## config.mk

```make
export PLATFORM = asap7
export DESIGN_NAME = synth_top
export DESIGN_NICKNAME = d
export VERILOG_FILES = /design/src/rtl/synth_pkg.sv /design/src/rtl/synth_top_i2s_tx.sv /design/src/rtl/synth_top.sv
export SDC_FILE = /design/constraint.sdc
export NUM_CORES = 1
export LEC_CHECK = 0
export BUFFER_PORTS_ARGS = -buffer_cell BUFx2_ASAP7_75t_R
export CORE_MARGIN = 0.75
export CORE_UTILIZATION = 35
export CORNER = TC
export DETAILED_ROUTE_END_ITERATION = 16
export GPL_TIMING_DRIVEN = 0
export PLACE_DENSITY = 0.61
export SLEW_MARGIN = 20
export SYNTH_ARGS = -nofsm -noshare
export SYNTH_HDL_FRONTEND = slang
export SYNTH_SLANG_ARGS = --single-unit
```

## constraint.sdc

```tcl
# times in ps, capacitances in fF
create_clock -name clk -period 1060 [get_ports clk]
set_input_delay 159 -clock clk [delete_from_list [all_inputs] [get_ports clk]]
set_output_delay 159 -clock clk [all_outputs]
set_load 3 [all_outputs]
```

## src/rtl/synth_pkg.sv

```systemverilog
// Shared constants, sample/phase types and the sequencer note table for the tone synthesiser.
package synth_pkg;

  localparam int FS_DIV   = 2048;
  localparam int SCK_DIV  = 32;
  localparam int MCLK_DIV = 8;
  localparam int SAMPLE_W = 24;
  localparam int PHASE_W  = 24;
  localparam int DIV_W    = $clog2(FS_DIV);
  localparam int SLOT_W   = $clog2(FS_DIV / (2 * SCK_DIV));

  typedef logic signed [SAMPLE_W-1:0] sample_t;
  typedef logic [PHASE_W-1:0]         phase_t;

  // Per-frame phase step for C4..D6, f * 2^24 / 48828.125 rounded; A4 uses the reference value 151182.
  function automatic phase_t note_inc(input logic [3:0] n);
    case (n)
      4'd0:    return 24'd89894;
      4'd1:    return 24'd100902;
      4'd2:    return 24'd113259;
      4'd3:    return 24'd119994;
      4'd4:    return 24'd134689;
      4'd5:    return 24'd151182;
      4'd6:    return 24'd169697;
      4'd7:    return 24'd179788;
      4'd8:    return 24'd201805;
      4'd9:    return 24'd226518;
      4'd10:   return 24'd239988;
      4'd11:   return 24'd269377;
      4'd12:   return 24'd302366;
      4'd13:   return 24'd339394;
      4'd14:   return 24'd359575;
      default: return 24'd403610;
    endcase
  endfunction

endpackage

```

## src/rtl/synth_top_i2s_tx.sv

```systemverilog
// I2S transmitter: owns the clock divider, emits MCLK/SCK/LRCK and shifts each sample out MSB first.
module i2s_tx
  import synth_pkg::*;
(
  input  logic    clk,
  input  logic    rst,
  input  sample_t sample,
  output logic    mclk,
  output logic    sck,
  output logic    lrck,
  output logic    sdout,
  output logic    frame_strobe
);

  localparam int MCLK_BIT = $clog2(MCLK_DIV) - 1;
  localparam int SCK_BIT  = $clog2(SCK_DIV) - 1;
  localparam int SLOT_LSB = $clog2(SCK_DIV);

  logic [DIV_W-1:0]  div_q, div_d;
  logic              mclk_q, mclk_d;
  logic              sck_q, sck_d;
  logic              lrck_q, lrck_d;
  logic              sdout_q, sdout_d;
  logic [SLOT_W-1:0] slot;
  logic [SLOT_W-1:0] bit_idx;

  always_comb begin
    div_d   = div_q + DIV_W'(1);
    slot    = div_d[SLOT_LSB +: SLOT_W];
    bit_idx = SLOT_W'(SAMPLE_W) - slot;
    mclk_d  = div_d[MCLK_BIT];
    sck_d   = div_d[SCK_BIT];
    lrck_d  = div_d[DIV_W-1];
    sdout_d = sdout_q;
    // Data changes with SCK falling; slot 0 is the one-bit I2S delay after LRCK.
    if (&div_q[SCK_BIT:0]) begin
      sdout_d = 1'b0;
      if (slot != '0 && slot <= SLOT_W'(SAMPLE_W))
        sdout_d = sample[bit_idx];
    end
  end

  always_ff @(posedge clk) begin
    if (rst) begin
      div_q   <= '0;
      mclk_q  <= 1'b0;
      sck_q   <= 1'b0;
      lrck_q  <= 1'b0;
      sdout_q <= 1'b0;
    end else begin
      div_q   <= div_d;
      mclk_q  <= mclk_d;
      sck_q   <= sck_d;
      lrck_q  <= lrck_d;
      sdout_q <= sdout_d;
    end
  end

  assign frame_strobe = &div_q;
  assign mclk         = mclk_q;
  assign sck          = sck_q;
  assign lrck         = lrck_q;
  assign sdout        = sdout_q;

endmodule

```

## src/rtl/synth_top.sv

```systemverilog
// Tone synthesiser top: 16-note sequencer, 24-bit phase accumulator and waveform feeding an I2S DAC.
// Define SAW_WAVE_EN to generate a sawtooth instead of the default square wave.
module synth_top
  import synth_pkg::*;
#(
  parameter int                  STEP_SAMPLES = 12207,
  parameter logic [SAMPLE_W-1:0] AMP          = 24'h100000
) (
  input  logic       clk,
  input  logic       rst,
  output logic [7:0] led,
  output logic       mclk,
  output logic       lrck,
  output logic       sck,
  output logic       sdout,
  output logic [3:0] pos
);

  localparam int               CNT_W    = (STEP_SAMPLES > 1) ? $clog2(STEP_SAMPLES) : 1;
  localparam logic [CNT_W-1:0] CNT_LAST = CNT_W'(STEP_SAMPLES - 1);

  function automatic sample_t wave(input phase_t ph);
`ifdef SAW_WAVE_EN
    sample_t centred;
    centred = sample_t'(ph - 24'h800000);
    return centred >>> 3;
`else
    return ph[PHASE_W-1] ? sample_t'(-AMP) : sample_t'(AMP);
`endif
  endfunction

  phase_t           phase_q, phase_d;
  sample_t          sample_q, sample_d;
  logic [CNT_W-1:0] step_cnt_q, step_cnt_d;
  logic [3:0]       pos_q, pos_d;
  logic             frame_strobe;

  // Phase keeps running across note changes so the waveform stays continuous.
  always_comb begin
    phase_d    = phase_q;
    sample_d   = sample_q;
    step_cnt_d = step_cnt_q;
    pos_d      = pos_q;
    if (frame_strobe) begin
      phase_d  = phase_q + note_inc(pos_q);
      sample_d = wave(phase_d);
      if (step_cnt_q == CNT_LAST) begin
        step_cnt_d = '0;
        pos_d      = pos_q + 4'd1;
      end else begin
        step_cnt_d = step_cnt_q + CNT_W'(1);
      end
    end
  end

  always_ff @(posedge clk) begin
    if (rst) begin
      phase_q    <= '0;
      sample_q   <= '0;
      step_cnt_q <= '0;
      pos_q      <= '0;
    end else begin
      phase_q    <= phase_d;
      sample_q   <= sample_d;
      step_cnt_q <= step_cnt_d;
      pos_q      <= pos_d;
    end
  end

  i2s_tx u_i2s_tx (
    .clk          (clk),
    .rst          (rst),
    .sample       (sample_q),
    .mclk         (mclk),
    .sck          (sck),
    .lrck         (lrck),
    .sdout        (sdout),
    .frame_strobe (frame_strobe)
  );

  assign led = {sample_q[SAMPLE_W-1 -: 4], pos_q};
  assign pos = pos_q;

endmodule

```

==> results by group, run 1 <==
Route
  • DR iter-0 viols: 151
  • Routed wire length: 1310 um
  • Drt drc: 0
  • Drt pass-1 iters: 3
  • Vias/cell: 6.76
  • DR vias: 4709
  • Post-route ant nets: 0
  • DR WL/cell: 1.89 um

Status
  • Outcome: complete, no violations

Logic synthesis
  • Post-Syn Area per Cell: 0.130 um2
  • Post-Synthesis Cells: 558
  • Syn Nets: 561
  • Ys Warns: 1
  • Post-synth top cells: DFFHQNx1, AND2x2, AND3x1, BUFx2, OR3x1
  • Most common flop cell mapped by yosys: DFFHQNx1
  • Cell taking the most area after synthesis: DFFHQNx1
  • Top-area cell type share of the netlist area: 29.9%
  • Sequential share of the synthesized area: 29.9%
  • Mapped Area: 72.3 um2
  • Flops & latches, synth: 74
  • Asr flop ratio synth: 0%
  • Most numerous cell in the Yosys netlist: DFFHQNx1
  • Synth area leaders: DFFHQNx1, XOR2x2, AND2x2
  • Netlist cell types: 47

Cells and area
  • Fin area: 78.6 um2
  • Share of cells above drive strength 1: between 40 and 50%
  • Multi-input gate area: between 40 and 50 um2
  • Fillers: 980
  • Sequential Area: 21.6 um2
  • Finished Layout Cells: 697
  • Area growth from synthesis to layout: 8.75%
  • N_diodes: 0
  • Final layout net count: 589

Worst setup path
  • CP Capture Type: register
  • Worst path arrival time: 496 ps
  • CP Cell Sequence: OR5x1, BUFx6f, OR4x1, BUFx6f, OR3x2, AND2x4, OR3x2, INVx6, AND3x1, OR3x1, OA21x2
  • Worst r2r src: u_i2s_tx.div_q[0]
  • CP delay by family, top: simple AND/OR/NAND/NOR gates
  • Critical path launch point type: register
  • Critical setup path kind: register to register
  • Critical path peak fanout: 10
  • CP required: about 1100 ps
  • Buf+Inv Stages, Crit Path: 3
  • CP max stage delay: 71 ps
  • Worst Setup SP: u_i2s_tx.div_q[0]
  • Cell at the slowest stage of the critical path: DFFHQNx1

Power and ir drop
  • PwrDens: 1830 mW/mm2
  • Pleak: 85.8 nW
  • Total power: 143 uW
  • Max VDD drop: 0.552 mV

Die
  • Die area: approximately 250 um2
  • # rows: 53
  • Chip Width: roughly 16 um
  • Die Height: around 16 um
  • I/O pin count: 18
  • Initial core utilization: 35.2%
  • Core Region: 206 um2

STA
  • Max-slew violations: 0
  • Maximum clock frequency: 2260 MHz
  • Post-route minimum period: 442 ps
  • # setup viols final: 0
  • RSZ-0062 raised after global routing: no
  • Final Skew: 5.32 ps
  • Max-slew headroom: 78.0%
  • Actual slew at the worst max-slew pin: 70.3 ps
  • Final Cycle Share: 41.7%
  • Final hold vios: 0
  • TNS Setup: 0 ps
  • Worst setup margin: 618 ps

Min path
  • Worst hold start: u_i2s_tx.div_q[6]
  • Worst min path class: register to register

Placed design
  • Routability cong.: 0.542
  • Final HPWL DP: 1000 um
  • Placed cell area: around 77 um2
  • Buffers on Ports: 17
  • Pre-CTS WS: 621 ps
  • Placed Cells incl. Taps: 681

Clocking
  • Setup repair bufs after CTS: 0
  • Hold_buf cts: 0
  • CTS clock-pin slew for the worst setup and hold paths: between 20 and 30 ps
  • H-tree depth: 3
  • CTS Root Cell: BUFx4
  • Resize count post-CTS: 0
  • Clock latency on the worst-skew pair: about 66 ps
  • CTS max path bufs: 2
  • Sink Count: 74
  • Num CTS Buffers: 9
  • CTS tree: done

GRT
  • Largest net degree at the start of global routing: 15
  • First-pass GRT wire length: 2120 um
  • Grt total ovfl: 0
  • Vias in the first global route: 4555
  • Tot GR Track Use: 6.58%

Run
  • # Max-Cap Violations: 0
[kinds of logic after synthesis]
group	synth area share, %
simple gates	27.9
xor+xnor	11.1
flops	29.9
buf+inv	7.20
compound gates	21.5
fa+ha+maj	2.46
[path summary, 6_finish.rpt]
| path | endpoint | slack [ps] | depth (start not counted) |
|---|---|---|---|
| worst min-delay path | u_i2s_tx.div_q[6] | 65 | 2 |
| worst min register to register | u_i2s_tx.div_q[6] | 65 | 2 |
| worst max register to register | register | 618 | 11 |
| worst max-delay path | register | 618 | 11 |
[placed cells by master, fill, tap and decap left out, types with 20 or more instances in the layout]
master and count:
DFFHQNx1 74, BUFx2 52, AND2x2 43, AND3x1 41, OR3x1 35, NAND2x1 34
XOR2x2 30, INVx1 26, OAI21x1 26, OA21x2 26, OR2x2 24, AO21x1 20
[per-layer routing]
layer  up-vias  part of all wire [%]  wire length, um  track usage [%]
M5           0                   1.5               20             1.74
M4          16                   4.6               60             1.81
M7           -                     0                0                0
M1        1987                     -                -                -
M2        2567                    44              575             14.9
M3         139                    50              657             13.5
M6           0                     0                0                0
[tightest hold or removal path, delay by kind of cell, from the launching register on]
family | cells | cell delay (ps)
and+or+nand+nor | 2 | 26
DFF | 1 | 55
[through the flow]
step / hold WS, ps / util (%)
2_1_floorplan: 62.7 / -
3_3_place_gp: 64.0 / 37.3
3_5_place_dp: 64.3 / 37.3
4_1_cts: 64.5 / 38.2
5_1_grt: 67.4 / 38.2
6_report: 64.6 / 38.2
[layout make-up]
class	instances	share of cell area, %
clock inverters	5	0.964
clock buffers	11	1.58
plain buffers	44	4.73
well taps	106	3.93
inverters	31	1.89
multi-input cells	409	57.9
flip-flops and latches	74	27.4
repair buffers	17	1.58
[report_power, final]
| group | internal, mW | leakage, nW | switching [mW] |
|---|---|---|---|
| combinational | 0.00102 | 67.5 | 0.00170 |
| clock | 0.0241 | 2.21 | 0.0339 |
| sequential | 0.0823 | 16.1 | 0.000371 |
Power figures use the tool's default switching activity.
==> run 2, diff against run 1 <==
==> constraint.sdc (replaced) <==
# times in ps, capacitances in fF
create_clock -name clk -period 430 [get_ports clk]
set_input_delay 64.5 -clock clk [delete_from_list [all_inputs] [get_ports clk]]
set_output_delay 64.5 -clock clk [all_outputs]
set_load 3 [all_outputs]
==> run 2 against run 1 <==
Final cell count rose by 2.7%. Power increased by 150%. Largest cell class unchanged. Largest power group unchanged. Die area stayed put. Via count is 4.1% higher. Critical path type unchanged. Wire length increased by 1.2%. Critical path depth unchanged.
==> results by group, run 2 (synthesis gave the netlist of run 1 again) <==
Worst setup path
  • CP required: 484 ps (-630 ps)
  • Critical path peak fanout: 9 (-1)
  • Critical path launch point type: register
  • Critical setup path kind: register to register
  • Worst path arrival time: 480 ps (-16 ps)
  • CP Capture Type: register

Power and ir drop
  • PwrDens: 4430 mW/mm2 (+140%)
  • Pleak: 89.4 nW (+4.2%)
  • Clock power share: 40.4% (about the same)
  • Reg power frac: 57.2% (-0.4 points)
  • Psw: 89.4 uW (+150%)
  • P_int: 266 uW (+150%)
  • Sw frac: 25.2% (+0.12 points)
  • Comb pwr share: 2.4% (+0.5 points)
  • Max VDD drop: 1.35 mV (+140%)

Die
  • Initial core utilization: 35.2% (unchanged)
  • I/O pin count: 18 (unchanged)
  • Die area: 252 um2 (unchanged)
  • Chip Width: 15.9 um (unchanged)
  • Core Region: 206 um2 (unchanged)
  • Die Height: 15.9 um (unchanged)
  • # rows: 53 (unchanged)

Min path
  • Worst min path class: input port to register

Clocking
  • Sink Count: 74 (unchanged)
  • CTS Root Cell: BUFx4
  • Resize count post-CTS: 0 (unchanged)
  • CTS tree: done
  • CTS max path bufs: 2 (unchanged)
  • H-tree depth: 3 (unchanged)
  • Clock latency on the worst-skew pair: 66 ps (about the same)
  • Num CTS Buffers: 9 (unchanged)
  • CTS clock-pin slew for the worst setup and hold paths: 27 ps (about the same)

Cells and area
  • N_diodes: 0 (unchanged)
  • Commonest non-fill, non-tap cell in the layout: DFFHQNx1
  • Fillers: 990 (+1.0%)
  • Final layout net count: 608 (+3.2%)
  • Final core utilization: 39.0% (+0.80 points)
  • Most frequent cells in the layout: DFFHQNx1, BUFx2, AND2x2, AND3x1, OR3x1
  • Share of cells above drive strength 1: 47.2% (+1.7 points)
  • Finished Layout Cells: 716 (+2.7%)
  • Area growth from synthesis to layout: 11.0%

GRT
  • M2 GRT Util: 14.9% (+0.046 points)
  • First-pass GRT wire length: 2130 um (+0.61%)
  • Grt M3 use: 13.6% (+0.13 points)
  • GR peak layer: M2
  • Grt M4 use: 1.81% (unchanged)
  • Grt total ovfl: 0 (unchanged)
  • Vias in the first global route: 4586 (+0.68%)
  • Largest net degree at the start of global routing: 15 (unchanged)
  • Tot GR Track Use: 6.62% (+0.039 points)

Route
  • Drt pass-1 iters: 4 (+1)
  • Post-route ant nets: 0 (unchanged)
  • DR vias: 4901 (+4.1%)
  • Vias/cell: 6.84 (+1.3%)
  • DR iter-0 viols: 135 (-11%)
  • Drt drc: 0 (unchanged)
  • DR WL/cell: 1.86 um (-1.5%)
  • Routed wire length: 1330 um (+1.2%)

STA
  • Post-route minimum period: 426 ps (-16.4 ps)
  • TNS Setup: 0 ps (unchanged)
  • # setup viols final: 0 (unchanged)
  • Final hold vios: 0 (unchanged)
  • Final Skew: 5.41 ps (+0.0943 ps)
  • Max-slew headroom: 78.1% (+0.079 points)
  • Final Cycle Share: 99.0% (+57 points)
  • Actual slew at the worst max-slew pin: 70.1 ps (-0.252 ps)
  • Maximum clock frequency: 2350 MHz (+3.8%)
  • Max-slew violations: 0 (unchanged)

Run
  • # Max-Cap Violations: 0 (unchanged)

Status
  • Outcome: complete, no violations

Placed design
  • Placed Cells incl. Taps: 681 (unchanged)
  • Routability cong.: 0.542 (unchanged)
  • Buffers on Ports: 17 (unchanged)
  • Final HPWL DP: 1000 um (unchanged)
==> run 2: worst paths after layout <==
kind / from / to / slack (ps) / cells after the start
worst min-delay path: rst / pos[0] / 38 / 3
worst min register to register: u_i2s_tx.div_q[6] / u_i2s_tx.div_q[6] / 65 / 2
worst max register to register: u_i2s_tx.div_q[0] / register / 4 / 11
worst max-delay path: u_i2s_tx.div_q[0] / register / 4 / 11
==> run 2: critical path: stages, from the launching register on <==
cell and delay, ps:
DFFHQNx1 59, OR5x1 57, BUFx6f 24, OR4x1 40
BUFx6f 23, OR3x2 42, AND2x4 30, OR3x2 46
INVx6 17, AND3x1 30, OR3x1 19, OA21x2 22
==> run 2: what timing repair did <==
item	CTS	global route
hold buffers	0	0
pin swaps	1	4
setup buffers	5	13
setup endpoints to repair	5	5
cloned	0	1
==> run 2: power groups by stage <==
stage	Clock (mW)	Sequential, mW	Combinational [mW]
final	0.144	0.203	0.00866
after global routing	0.152	0.203	0.00915
after CTS	0.146	0.203	0.00853
after detailed placement	0	0.213	0.00689
after global placement	0	0.213	0.00680
after floorplan	0	0.213	0.00513
==> run 2: layout make-up <==
| cell class | count | area [um2] | share of cell area, % |
|---|---|---|---|
| clock buffer | 11 | 1.24 | 1.54 |
| sequential | 74 | 21.6 | 26.9 |
| buffer | 44 | 3.72 | 4.63 |
| multi-input combinational | 409 | 45.5 | 56.7 |
| clock inverter | 5 | 0.758 | 0.945 |
| timing repair buffer | 36 | 2.89 | 3.60 |
| tap | 106 | 3.09 | 3.85 |
| inverter | 31 | 1.49 | 1.85 |
==> run 2: through the flow <==
step / worst slack [ps] / total power, mW / instance area [um2] / hold WS [ps]
global placement: -5.57 / 0.220 / 76.6 / 64.0
CTS: 0.986 / 0.358 / 79.1 / 36.4
global route: -2.36 / 0.365 / 80.3 / 34.7
detailed placement: -8.72 / 0.220 / 76.6 / 64.3
finish: 4.26 / 0.355 / 80.3 / 38.2
floorplan: 16.9 / 0.218 / 72.3 / 62.7
==> run 2: per-layer routing <==
metal | routed length, um | share of wire (%)
M4 | 64 | 4.8
M2 | 578 | 43
M7 | 0 | 0
M6 | 0 | 0
M5 | 20 | 1.5
M3 | 666 | 50
==> run 3, diff against run 2 <==
==> constraint.sdc (replaced) <==
# times in ps, capacitances in fF
create_clock -name clk -period 420 [get_ports clk]
set_input_delay 63 -clock clk [delete_from_list [all_inputs] [get_ports clk]]
set_output_delay 63 -clock clk [all_outputs]
set_load 3 [all_outputs]
==> run 3 against run 2 <==
Critical path type unchanged. Maximum frequency rose by 3.2%. Wire length grew 0.60%. Hold slack worse by 1.8 ps. Design area is essentially flat. Non-clock buffer count is the same. Largest power group unchanged. Core utilization about the same. Combinational power increased by 2.9%. Register-to-register slack better by 3 ps.
==> results by group, run 3 (synthesis gave the netlist of run 1 again) <==
Clocking
  • Sink Count: 74 (unchanged)
  • CTS clock-pin slew for the worst setup and hold paths: 27 ps (about the same)
  • Clock latency on the worst-skew pair: 66 ps (about the same)
  • CTS tree: done
  • CTS Root Cell: BUFx4
  • CTS max path bufs: 2 (unchanged)
  • Num CTS Buffers: 9 (unchanged)
  • H-tree depth: 3 (unchanged)
  • Hold_buf cts: 0 (unchanged)

Worst setup path
  • Critical setup path kind: register to register
  • CP max stage delay: 59 ps (about the same)
  • CP delay by family, top: simple AND/OR/NAND/NOR gates
  • CP Capture Type: register
  • Buf+Inv Stages, Crit Path: 3 (unchanged)
  • Cell at the slowest stage of the critical path: DFFHQNx1
  • Worst r2r src: u_i2s_tx.div_q[0]
  • CP required: 474 ps (-10 ps)
  • Critical path peak fanout: 9 (unchanged)
  • Critical path launch point type: register
  • Worst path arrival time: 467 ps (-13 ps)
  • FF-to-FF setup slack: 7 ps (+3 ps)
  • CP Cell Sequence: OR5x1, BUFx6f, OR4x1, BUFx6f, OR3x2, AND2x4, OR3x2, INVx6, AND3x1, OR3x1, OA21x2
  • Worst reg2reg path depth: 11 (unchanged)

Route
  • Drt drc: 0 (unchanged)
  • DR vias: 4902 (+0.020%)
  • DR iter-0 viols: 174 (+29%)
  • Post-route ant nets: 0 (unchanged)
  • Routed wire length: 1340 um (+0.60%)
  • Vias/cell: 6.85 (about the same)
  • Drt pass-1 iters: 4 (unchanged)
  • DR WL/cell: 1.87 um (+0.60%)

Power and ir drop
  • Pleak: 89.5 nW (about the same)
  • PwrDens: 4530 mW/mm2 (+2.3%)
  • Max VDD drop: 1.39 mV (+2.5%)
  • Total power: 364 uW (+2.4%)

Die
  • I/O pin count: 18 (unchanged)
  • Core Region: 206 um2 (unchanged)
  • Die area: 252 um2 (unchanged)
  • Initial core utilization: 35.2% (unchanged)
  • Chip Width: 15.9 um (unchanged)
  • Die Height: 15.9 um (unchanged)
  • # rows: 53 (unchanged)

Cells and area
  • Final core utilization: 39.1% (about the same)
  • Most frequent cells in the layout: DFFHQNx1, BUFx2, AND2x2, AND3x1, OR3x1
  • Area growth from synthesis to layout: 11.1% (about the same)
  • N_diodes: 0 (unchanged)
  • Commonest non-fill, non-tap cell in the layout: DFFHQNx1
  • Final layout net count: 608 (unchanged)
  • Share of cells above drive strength 1: 47.2% (unchanged)

STA
  • Final Skew: 5.33 ps (-0.0858 ps)
  • Max-slew violations: 0 (unchanged)
  • Final Cycle Share: 98.2% (-0.78 points)
  • Actual slew at the worst max-slew pin: 69.1 ps (-0.992 ps)
  • Max-slew headroom: 78.4% (+0.31 points)
  • Post-route minimum period: 413 ps (-13.2 ps)
  • # setup viols final: 0 (unchanged)
  • Final hold vios: 0 (unchanged)
  • Maximum clock frequency: 2420 MHz (+3.2%)

Run
  • # Max-Cap Violations: 0 (unchanged)

GRT
  • Grt total ovfl: 0 (unchanged)
  • First-pass GRT wire length: 2130 um (+0.14%)
  • Vias in the first global route: 4597 (+0.24%)
  • Tot GR Track Use: 6.62% (about the same)
  • Largest net degree at the start of global routing: 15 (unchanged)

Placed design
  • Routability cong.: 0.542 (unchanged)
  • Final HPWL DP: 1000 um (unchanged)
  • Buffers on Ports: 17 (unchanged)

Min path
  • Worst hold start: rst
  • Worst min path class: input port to register
  • Worst Hold End: pos[0]
  • Hold path depth: 3 (unchanged)

Status
  • Outcome: complete, no violations
-- run 3: area by class of cell --
type,count,area [um2]
Sequential cell,74,21.6
Fill cell,995,125
Buffer,43,3.57
Multi-Input combinational cell,409,45.6
Clock buffer,11,1.24
Tap cell,106,3.09
Timing Repair Buffer,37,2.99
Clock inverter,5,0.758
Inverter,31,1.50
-- run 3: repair_timing --
item                                    in CTS  in global routing
pin swaps                                    2                  4
gates resized for setup                      0                  4
setup buffers                                6                 14
endpoints found under the setup margin       9                  7
-- run 3: worst max-delay path by stage --
stage | from | endpoint | slack, ps | cells after the start
2_1_floorplan | u_i2s_tx.div_q[2] | register | 7 | 12
6_report | u_i2s_tx.div_q[0] | register | 7 | 11
5_1_grt | u_i2s_tx.div_q[0] | register | -0.3 | 11
3_3_place_gp | u_i2s_tx.div_q[0] | register | -16 | 11
4_1_cts | u_i2s_tx.div_q[3] | register | -0.6 | 11
3_5_place_dp | u_i2s_tx.div_q[0] | register | -19 | 11
-- run 3: report_power, final --
group / leakage [nW] / switching, mW / internal [mW]
logic: 71.2 / 0.00522 / 0.00362
registers: 16.1 / 0.000392 / 0.208
clock network: 2.21 / 0.0861 / 0.0609
-- run 3: worst reg2reg max path, stage delays in order (launching register included) --
cell      delay, ps
DFFHQNx1         59
OR5x1            53
BUFx6f           22
OR4x1            40
BUFx6f           22
OR3x2            42
AND2x4           30
OR3x2            43
INVx6            17
AND3x1           31
OR3x1            20
OA21x2           22
-- run 3: metal layers --
metal  wire, um  GRT usage (%)  vias to the layer above
M1            -              -                     2025
M2          582           14.9                     2709
M3          669           13.7                      151
M4           59           1.81                       17
M5           25           1.74                        0
M6            0              0                        0
M7            0              0                        -
-- run 3: through the flow --
stage | area, um2 | std cells | hold WS [ps] | setup slack, ps | TNS (ps)
floorplan | 72.3 | 558 | 62.7 | 6.92 | 0
global placement | 76.6 | 681 | 64.0 | -15.6 | -55.6
detailed placement | 76.6 | 681 | 64.3 | -18.7 | -70.5
CTS | 79.1 | 703 | 33.8 | -0.633 | -0.633
global route | 80.3 | 716 | 33.5 | -0.273 | -0.273
finish | 80.3 | 716 | 36.4 | 7.43 | 0
